**src/rtl/shift_load_arbiter.sv**
```systemverilog
// shift_load_arbiter: shares one WIDTH x SIZE shift register between requesters A and B, one burst at a time.
// Define FIXED_PRIORITY_EN so that IDLE ties always go to A; otherwise ties are broken round-robin.
module shift_load_arbiter #(
    parameter int WIDTH = 8,
    parameter int SIZE  = 8,
    localparam int CW   = $clog2(SIZE + 1)
) (
    input  logic             clk,
    input  logic             rst_n,
    input  logic             load_window,
    input  logic             consume,
    input  logic             a_valid,
    input  logic [WIDTH-1:0] a_data,
    output logic             a_ready,
    input  logic             b_valid,
    input  logic [WIDTH-1:0] b_data,
    output logic             b_ready,
    output logic             shift_signal,
    output logic [WIDTH-1:0] data_out,
    output logic [CW-1:0]    fill_count,
    output logic             full,
    output logic [1:0]       owner
);
    typedef enum logic [1:0] {S_IDLE, S_OWN_A, S_OWN_B, S_FULL} state_t;

    localparam logic [CW-1:0] FULL_CNT = CW'(SIZE);

    state_t           r_state, w_state_nxt;
    logic [CW-1:0]    r_fill, w_fill_nxt;
    logic             r_shift;
    logic [WIDTH-1:0] r_data;
    logic             w_room, w_acc_a, w_acc_b, w_acc, w_last_word, w_rel, w_grant_a;

    assign w_room      = r_fill < FULL_CNT;
    assign a_ready     = rst_n & (r_state == S_OWN_A) & load_window & ~consume & w_room;
    assign b_ready     = rst_n & (r_state == S_OWN_B) & load_window & ~consume & w_room;
    assign w_acc_a     = a_valid & a_ready;
    assign w_acc_b     = b_valid & b_ready;
    assign w_acc       = w_acc_a | w_acc_b;
    assign w_last_word = w_acc & (r_fill == FULL_CNT - 1'b1);
    // Owner gives up the register on its final word, or when it goes idle inside an open window.
    assign w_rel = ~consume & load_window &
                   (((r_state == S_OWN_A) & (w_last_word | ~a_valid)) |
                    ((r_state == S_OWN_B) & (w_last_word | ~b_valid)));

`ifdef FIXED_PRIORITY_EN
    assign w_grant_a = a_valid;
`else
    logic r_last_b;
    assign w_grant_a = a_valid & (~b_valid | r_last_b);

    always_ff @(posedge clk) begin
        if (!rst_n)
            r_last_b <= 1'b1;
        else if (w_rel)
            r_last_b <= (r_state == S_OWN_B);
    end
`endif

    always_comb begin
        w_state_nxt = r_state;
        w_fill_nxt  = consume ? '0 : r_fill + CW'(w_acc);
        if (consume)
            w_state_nxt = S_IDLE;
        else begin
            case (r_state)
                S_IDLE:
                    if (r_fill == FULL_CNT)
                        w_state_nxt = S_FULL;
                    else if (a_valid | b_valid)
                        w_state_nxt = w_grant_a ? S_OWN_A : S_OWN_B;
                S_OWN_A, S_OWN_B:
                    if (w_rel)
                        w_state_nxt = w_last_word ? S_FULL : S_IDLE;
                default:
                    w_state_nxt = r_state;
            endcase
        end
    end

    always_ff @(posedge clk) begin
        if (!rst_n) begin
            r_state <= S_IDLE;
            r_fill  <= '0;
            r_shift <= 1'b0;
            r_data  <= '0;
        end else begin
            r_state <= w_state_nxt;
            r_fill  <= w_fill_nxt;
            r_shift <= w_acc;
            r_data  <= w_acc_a ? a_data : (w_acc_b ? b_data : r_data);
        end
    end

    assign shift_signal = r_shift;
    assign data_out     = r_data;
    assign fill_count   = r_fill;
    assign full         = r_fill == FULL_CNT;
    assign owner        = {r_state == S_OWN_B, r_state == S_OWN_A};
endmodule

```
**config.mk**
```make
export PLATFORM = ihp-sg13g2
export DESIGN_NAME = shift_load_arbiter
export DESIGN_NICKNAME = d
export VERILOG_FILES = /design/src/rtl/shift_load_arbiter.sv
export SDC_FILE = /design/constraint.sdc
export NUM_CORES = 1
export LEC_CHECK = 0
export ABC_CLOCK_PERIOD_IN_PS = 1100
export BUFFER_PORTS_ARGS = -buffer_cell sg13g2_buf_2
export CAP_MARGIN = 20
export CORE_MARGIN = 20
export CORE_UTILIZATION = 35
export CTS_CLUSTER_DIAMETER = 30
export DETAILED_ROUTE_END_ITERATION = 12
export GPL_TIMING_DRIVEN = 0
export SYNTH_ARGS = -nofsm -noshare
export SYNTH_HDL_FRONTEND = slang
export SYNTH_SLANG_ARGS = --single-unit
export TNS_END_PERCENT = 50
```
**constraint.sdc**
```tcl
create_clock -name clk -period 1.1 [get_ports clk]
set_input_delay 0.165 -clock clk [delete_from_list [all_inputs] [get_ports clk]]
set_output_delay 0.165 -clock clk [all_outputs]
set_load 0.02 [all_outputs]
```
==> impl_summary.txt, run 1 <==
----------------------------------------------------
[Synth]
  Post-synth top flop ... sg13g2_dfrbpq_1
  Synthesized cell area ... 1667 um^2
  Synth Warn # ... 1
  Post-synthesis share of cell area spent on and, or, nand and nor gates ... about a quarter
  Combinational family with the most area after synthesis ... simple AND/OR/NAND/NOR gates
  Fraction of the mapped netlist area in compound gates ... a little over a tenth
  Count of different cell masters after synthesis ... 27
  Seq/Total Area, Yosys ... a little under half
  Mean area per synthesized cell ... 16.35 um^2
  Flip-flop and latch count after synthesis ... 16
  Xor and xnor area share after synthesis ... 2.612%
  Cell count after synthesis ... roughly 100
  Proportion of synthesized area in mux cells ... 8.705%

[Timing]
  Number of endpoints with negative hold slack in the final report ... 0
  Setup WS post-layout ... approximately 0.06 ns
  RSZ-0062 raised after global routing ... yes
  Final period demand of the worst path ... 1.040 ns
  F_max ... just under 1 GHz
  Max-slew violation total from the final report ... 0
  Setup Skew ... 0.006962 ns
  Actual transition at the worst max-transition pin ... roughly 0.2 ns
  Headroom to the max-slew limit ... around nine tenths
  Total setup violations reported at the end of the flow ... 0
  Pins over their fanout limit ... 0
  Fraction of the cycle the final worst path needs ... a little over nine tenths

[Power and ir drop]
  Total power density per cell area ... 472.6 nW/um^2
  Fraction of power consumed by sequential logic ... 67.9%
  Peak VDD IR ... 3484 uV
  Leakage power ... around 130 nW
  Comb power frac ... around 9.8%
  Clock group share of total power ... 22.4%
  Fraction of power spent switching nets ... 17.15%
  Net switching power figure ... between 0.0002 and 0.00025 W
  Internal power component ... ~0.00097 W

[Die]
  Number of top-level pins ... 40
  Die H ... about 110 um
  Total core area ... roughly 4400 um^2
  Width of the die ... roughly 110 um
  Initial core utilization ... 37.80%
  Row Count ... 17
  Well-Tap Cells ... 0
  Die ar. ... about 12000 um^2

[Clock network]
  CTS tree ... done
  Clk Latency, worst-skew pair ... 0.19 ns
  Cell at the root of the clock tree ... sg13g2_buf_2
  CTS Buf Count ... 5
  CTS Buffer Depth ... 2
  Number of H-tree levels ... 2
  Number of buffers inserted for hold repair after clock tree synthesis ... 0
  Clk pin slew, worst setup/hold paths ... ~0.050 ns
  CTS sink cnt ... 16

[Min path]
  Worst hold stages ... 3
  Hold WC Path Type ... in2reg
  End of the worst hold path ... r_last_b
  Startpoint of the worst hold path ... a_valid

[Route]
  Residual antenna-violating net count after detailed routing ... 0
  Routed len/inst ... 21.42 um
  Number of search-and-repair iterations in the first detailed-routing pass ... 4
  1st-iter DRT viols ... 41
  Routed via count divided by cell count ... 4.907
  Via count of the routed design ... roughly 900
  Wire length reported by the detailed router ... 3920 um
  Remaining design rule violation count ... 0

[Final layout]
  Cell Count, Final, Fillers Out ... approximately 180
  Synthesis-to-finish area growth ... 48.53%
  Ant diodes ... 0
  Fin nets ... around 200
  Proportion of layout cells with a drive suffix above 1 ... 36.07%
  FILL cells ... about 270

[Global route]
  Vias in the first global route ... 900
  Number of antenna violations at the first check in global routing ... 0
  Total congestion overflow ... 0
  Aggregate global-route resource usage ... 4.635%
  Maximum number of pins on one net before global-route repair ... 9
  Global-route wire length before repair ... between 5000 and 6000 um

[Setup path]
  Bufs and invs on worst path ... 2
  CP max FO ... 5
  Arrival time worst endpoint ... around 1.1 ns
  Largest incremental delay on the critical path ... around 0.21 ns
  Cells along the critical path ... nand2b_1, o21ai_1, buf_2, nand4_1, buf_4, a221oi_1
  Largest delay contributor family on the critical path ... compound AO/OA/AOI/OAI gates
  Reg2Reg Capture Point ... r_state[1]
  Depth of the worst register-to-register path ... 6
  WS Path Type ... reg2reg
  Worst path required time ... 1.14 ns
  Setup crit end kind ... flop
  Cell at the slowest stage of the critical path ... sg13g2_dfrbpq_2
  Beginning of the worst register-to-register path ... r_state[0]
  Kind of launch point of the worst setup path ... flop
  Slack of the worst reg-to-reg path ... 0.06 ns

[Place]
  Count of placed standard cells including taps ... 160
  Pre-CTS setup slack ... -0.5632 ns
  Placer Congestion ... approximately 0.52
  Final HPWL from detailed placement ... 3017 um
  Port-buffer cells ... 39

[Job]
  Number of max-cap violations ... 0

[Run status]
  Outcome ... completed

----------------------------------------------------
==> synth_stat cells, types with 3 or more instances <==
library cell      n  area [um^2]
sg13g2_dfrbpq_1  16        783.8
sg13g2_nor2_1    14        101.6
sg13g2_o21ai_1   11        99.79
sg13g2_mux2_1     8        145.2
sg13g2_nor2b_1    8        72.58
sg13g2_inv_1      7        38.10
sg13g2_a21oi_1    4        36.29
sg13g2_nand2b_1   4        36.29
sg13g2_nand3b_1   3        38.10
sg13g2_nor2_2     3        32.66
sg13g2_nor4_1     3        32.66
==> kinds of logic after synthesis <==
group                  Yosys count
AO/OA/AOI/OAI                   18
other                            1
flip-flops                      16
AND/OR/NAND/NOR                 45
buffers and inverters           11
XOR/XNOR                         3
multiplexers                     8
==> placed cells by master, fill, tap and decap left out, types with 3 or more instances in the layout <==
cell              n
sg13g2_a21oi_1    4
sg13g2_buf_1     16
sg13g2_buf_2     48
sg13g2_dfrbpq_1  14
sg13g2_inv_1      7
sg13g2_mux2_1     8
sg13g2_nand2b_1   4
sg13g2_nand3b_1   3
sg13g2_nor2_1    14
sg13g2_nor2_2     3
sg13g2_nor2b_1    5
sg13g2_nor2b_2    3
sg13g2_o21ai_1   11
sg13g2_tiehi     16
==> worst max-delay path by stage <==
stage,start,endpoint,slack (ns),cells after the start
2_1_floorplan,consume,data_out[1],-0.03,6
4_1_cts,r_state[0],data_out[6],0.006,8
6_report,r_state[0],r_state[1],0.06,6
5_1_grt,r_state[0],r_state[1],-0.02,6
3_5_place_dp,consume,data_out[6],-0.56,12
3_3_place_gp,consume,data_out[1],-0.24,7
==> sequential cells by signal, summed over array words and instances, names as in the netlist <==
register	flops
r_last_b	1
fill_count	4
data_out	8
shift_signal	1
r_state	2
==> worst register-to-register path, stage delays in order (launching register included) <==
cell	delay [ns]
sg13g2_dfrbpq_2	0.21
sg13g2_nand2b_1	0.10
sg13g2_o21ai_1	0.13
sg13g2_buf_2	0.11
sg13g2_nand4_1	0.11
sg13g2_buf_4	0.12
sg13g2_a221oi_1	0.13
==> area by class of cell <==
type / instances / area, um^2 / area share [%]
timing repair buffer: 59 / 584.2 / 23.59
clock buffer: 8 / 67.13 / 2.711
multi-input combinational: 74 / 816.5 / 32.97
inverter: 7 / 38.10 / 1.538
buffer: 3 / 67.13 / 2.711
sequential: 16 / 787.5 / 31.79
tie: 16 / 116.1 / 4.689
==> per-layer routing <==
metal / GRT usage, % / routed length (um) / vias up
Metal1: - / - / 503
Metal2: 13.72 / 2443 / 372
Metal3: 5.889 / 1381 / 23
Metal4: 0 / 95 / 0
Metal5: 0 / 0 / -
==> power groups by stage <==
stage               logic (W)  registers, W  clock network (W)
CTS                  0.000107      0.000794           0.000270
detailed placement  0.0000981      0.000808                  0
floorplan           0.0000523      0.000809                  0
global placement    0.0000938      0.000808                  0
global route         0.000126      0.000793           0.000301
finish               0.000115      0.000794           0.000262
==> per-stage QoR <==
step	setup TNS, ns	power, W	util [%]	cell area (um^2)	hold WS, ns
5_1_grt	-0.1327	0.001220	56.15	2477	0.2091
6_report	0	0.001170	56.15	2477	0.2079
2_1_floorplan	-0.08157	0.0008613	-	1789	0.2881
4_1_cts	0	0.001170	53.52	2361	0.1905
3_5_place_dp	-5.277	0.0009061	49.24	2172	0.3320
3_3_place_gp	-1.898	0.0009014	48.58	2143	0.3329
==> timing repair <==
item | in CTS | in global routing
pin swaps | 5 | 7
endpoints found under the setup margin | 14 | 12
resized for setup | 10 | 8
setup buffers | 9 | 7
(Power assumes the default switching activity.)
==> run 2: changes to the inputs <==
Settings changed: ABC_CLOCK_PERIOD_IN_PS 1100 to 940, PLACE_DENSITY_LB_ADDON from default to 0.3.
Clock period 1.1 ns to 0.94 ns, I/O delays scaled along.
==> run 2 against run 1 <==
  * Critical endpoint is now data_out[2]
  * Critical path depth is 1 higher
  * Largest power group unchanged
  * Clock skew is 0.0051 ns lower
  * Cell area is 0.81% lower
  * The flow now finishes with violations (negative setup slack)
  * First-iteration DRC count is 51% higher
  * Power is 17% higher
==> impl_summary.txt, run 2 (same netlist as run 1, synthesis figures left out) <==
----------------------------------------------------
[Final layout]
  Ant diodes ... 0 (unchanged)
  Commonest non-fill, non-tap cells in the layout ... sg13g2_buf_2, sg13g2_tiehi, sg13g2_nor2_1, sg13g2_dfrbpq_1, sg13g2_buf_1 (was sg13g2_buf_2, sg13g2_buf_1, sg13g2_tiehi, sg13g2_nor2_1, sg13g2_dfrbpq_1)
  Cell Count, Final, Fillers Out ... 178 (was 183)
  FILL cells ... 234 (was 269)
  Proportion of layout cells with a drive suffix above 1 ... 36.52% (was 36.07%)
  Final non-filler cell area ... 2457 um^2 (was 2477 um^2)
  Fin nets ... 199 (was 204)
  Flip-flop count of the largest register, all copies and words added ... 8 (unchanged)
  Most common cell after layout, fill and taps aside ... sg13g2_buf_2 (unchanged)
  Synthesis-to-finish area growth ... 47.33% (was 48.53%)

[Route]
  Wire length reported by the detailed router ... 4056 um (was 3920 um)
  1st-iter DRT viols ... 62 (was 41)
  Routed via count divided by cell count ... 5.230 (was 4.907)
  Number of search-and-repair iterations in the first detailed-routing pass ... 4 (unchanged)
  Remaining design rule violation count ... 0 (unchanged)
  Via count of the routed design ... 931 (was 898)
  Routed len/inst ... 22.79 um (was 21.42 um)
  Residual antenna-violating net count after detailed routing ... 0 (unchanged)

[Setup path]
  Largest delay contributor family on the critical path ... simple AND/OR/NAND/NOR gates (was compound AO/OA/AOI/OAI gates)
  Setup crit end kind ... flop (unchanged)
  WS Path Type ... reg2reg (unchanged)
  Worst path required time ... 1.01 ns (was 1.14 ns)
  Cells along the critical path ... nand3b_1, buf_1, nor4_2, buf_8, mux2_1, nor2b_1, nor2_1 (was nand2b_1, o21ai_1, buf_2, nand4_1, buf_4, a221oi_1)
  Arrival time worst endpoint ... 1.14 ns (was 1.09 ns)
  Largest incremental delay on the critical path ... 0.20 ns (was 0.21 ns)
  Bufs and invs on worst path ... 2 (unchanged)
  Kind of launch point of the worst setup path ... flop (unchanged)
  Cell at the slowest stage of the critical path ... sg13g2_dfrbpq_2 (unchanged)
  CP max FO ... 8 (was 5)

[Timing]
  Setup WS post-layout ... -0.1313 ns (was 0.05965 ns)
  Actual transition at the worst max-transition pin ... 0.2003 ns (was 0.2038 ns)
  Headroom to the max-slew limit ... 92.01% (was 91.87%)
  Setup Skew ... 0.001887 ns (was 0.006962 ns)
  Summed negative setup slack over all endpoints ... -1.336 ns (was 0 ns)
  Pins over their fanout limit ... 0 (unchanged)
  Number of endpoints with negative hold slack in the final report ... 0 (unchanged)
  RSZ-0062 raised after global routing ... yes (unchanged)
  Fraction of the cycle the final worst path needs ... 114.0% (was 94.58%)
  Final period demand of the worst path ... 1.071 ns (was 1.040 ns)
  Total setup violations reported at the end of the flow ... 18 (was 0)
  F_max ... 0.9334 GHz (was 0.9612 GHz)
  Max-slew violation total from the final report ... 0 (unchanged)
  Final worst hold slack ... 0.1792 ns (was 0.2079 ns)

[Job]
  Number of max-cap violations ... 0 (unchanged)

[Clock network]
  CTS Buf Count ... 5 (unchanged)
  Cell at the root of the clock tree ... sg13g2_buf_2 (unchanged)
  Clk pin slew, worst setup/hold paths ... 0.05 ns (about the same)
  Clk Latency, worst-skew pair ... 0.18 ns (was 0.19 ns)
  CTS sink cnt ... 16 (unchanged)
  Number of buffers inserted for hold repair after clock tree synthesis ... 0 (unchanged)
  CTS Buffer Depth ... 2 (unchanged)
  CTS tree ... done (unchanged)
  Number of H-tree levels ... 2 (unchanged)

[Place]
  Count of placed standard cells including taps ... 160 (unchanged)
  Port-buffer cells ... 39 (unchanged)
  Pre-CTS setup slack ... -0.6660 ns (was -0.5632 ns)
  Final HPWL from detailed placement ... 3053 um (was 3017 um)
  Placer Congestion ... 0.5189 (was 0.5227)
  DP Area ... 2175 um^2 (was 2172 um^2)

[Global route]
  Aggregate global-route resource usage ... 4.730% (was 4.635%)
  Total congestion overflow ... 0 (unchanged)
  Maximum number of pins on one net before global-route repair ... 9 (unchanged)
  Number of antenna violations at the first check in global routing ... 0 (unchanged)
  Vias in the first global route ... 918 (was 900)
  Global-route wire length before repair ... 5990 um (was 5868 um)

[Run status]
  Violated checks ... negative setup slack
  Outcome ... finished, violations left (was completed)

[Die]
  Total core area ... 4411 um^2 (unchanged)
  Die H ... 109.0 um (unchanged)
  Die ar. ... 11890 um^2 (unchanged)
  Number of top-level pins ... 40 (unchanged)
  Row Count ... 17 (unchanged)
  Initial core utilization ... 37.80% (unchanged)
  Well-Tap Cells ... 0 (unchanged)
  Width of the die ... 109.0 um (unchanged)

[Power and ir drop]
  Peak VDD IR ... 1717 uV (was 3484 uV)
  Leakage power ... 140.5 nW (was 132.5 nW)
  Total power density per cell area ... 556.3 nW/um^2 (was 472.6 nW/um^2)

[Min path]
  Hold WC Path Type ... in2reg (unchanged)

----------------------------------------------------
[run 2: cell count changes in the layout (fill, tap and decap cells not counted), sizes merged]
cell / previous run / this run
buf: 70 / 65
[run 2: area by class of cell]
class / instances / area [um^2] / area share (%)
Inverter: 7 / 38.10 / 1.551
Timing Repair Buffer: 54 / 566.1 / 23.04
Multi-Input combinational cell: 74 / 812.9 / 33.09
Buffer: 3 / 67.13 / 2.733
Clock buffer: 8 / 67.13 / 2.733
Sequential cell: 16 / 789.3 / 32.13
Tie cell: 16 / 116.1 / 4.727
[run 2: through the flow]
step / util, % / power (W)
after global routing: 55.70 / 0.001421
after global placement: 48.66 / 0.001056
after CTS: 54.46 / 0.001370
after floorplan: - / 0.001009
final: 55.70 / 0.001367
after detailed placement: 49.32 / 0.001062
[run 2: power breakdown]
group / internal [W] / switching (W)
Sequential: 0.000925 / 0.00000467
Combinational: 0.0000687 / 0.0000674
Clock: 0.000141 / 0.000160
Total: 0.00113 / 0.000232
[run 2: per-layer routing]
metal / vias to the layer above / routed length (um) / part of all wire [%] / track usage (%)
Metal1: 497 / - / - / -
Metal2: 400 / 2545 / 63 / 14.56
Metal3: 34 / 1346 / 33 / 5.592
Metal4: 0 / 164 / 4.0 / 0
Metal5: - / 0 / 0 / 0
[run 2: worst reg2reg max path: stages, from the launching register on]
cell and delay (ns):
sg13g2_dfrbpq_2 0.20, sg13g2_nand3b_1 0.13, sg13g2_buf_1 0.10, sg13g2_nor4_2 0.12, sg13g2_buf_8 0.13, sg13g2_mux2_1 0.16, sg13g2_nor2b_1 0.07, sg13g2_nor2_1 0.04
[run 2: repair_timing]
| item | CTS | global route |
|---|---|---|
| resized for setup | 15 | 3 |
| setup buffers | 12 | 1 |
| setup endpoints to repair | 19 | 20 |
| pin swaps | 10 | 11 |
| gates cloned | 0 | 0 |
[run 2: final timing paths]
path                    start           to  cells after the start  slack, ns
setup reg to reg   r_state[1]  data_out[2]                      7      -0.13
setup / recovery   r_state[1]  data_out[2]                      7      -0.13
hold reg to reg   data_out[0]  data_out[0]                      2       0.34
hold / removal        a_valid     r_last_b                      3       0.18
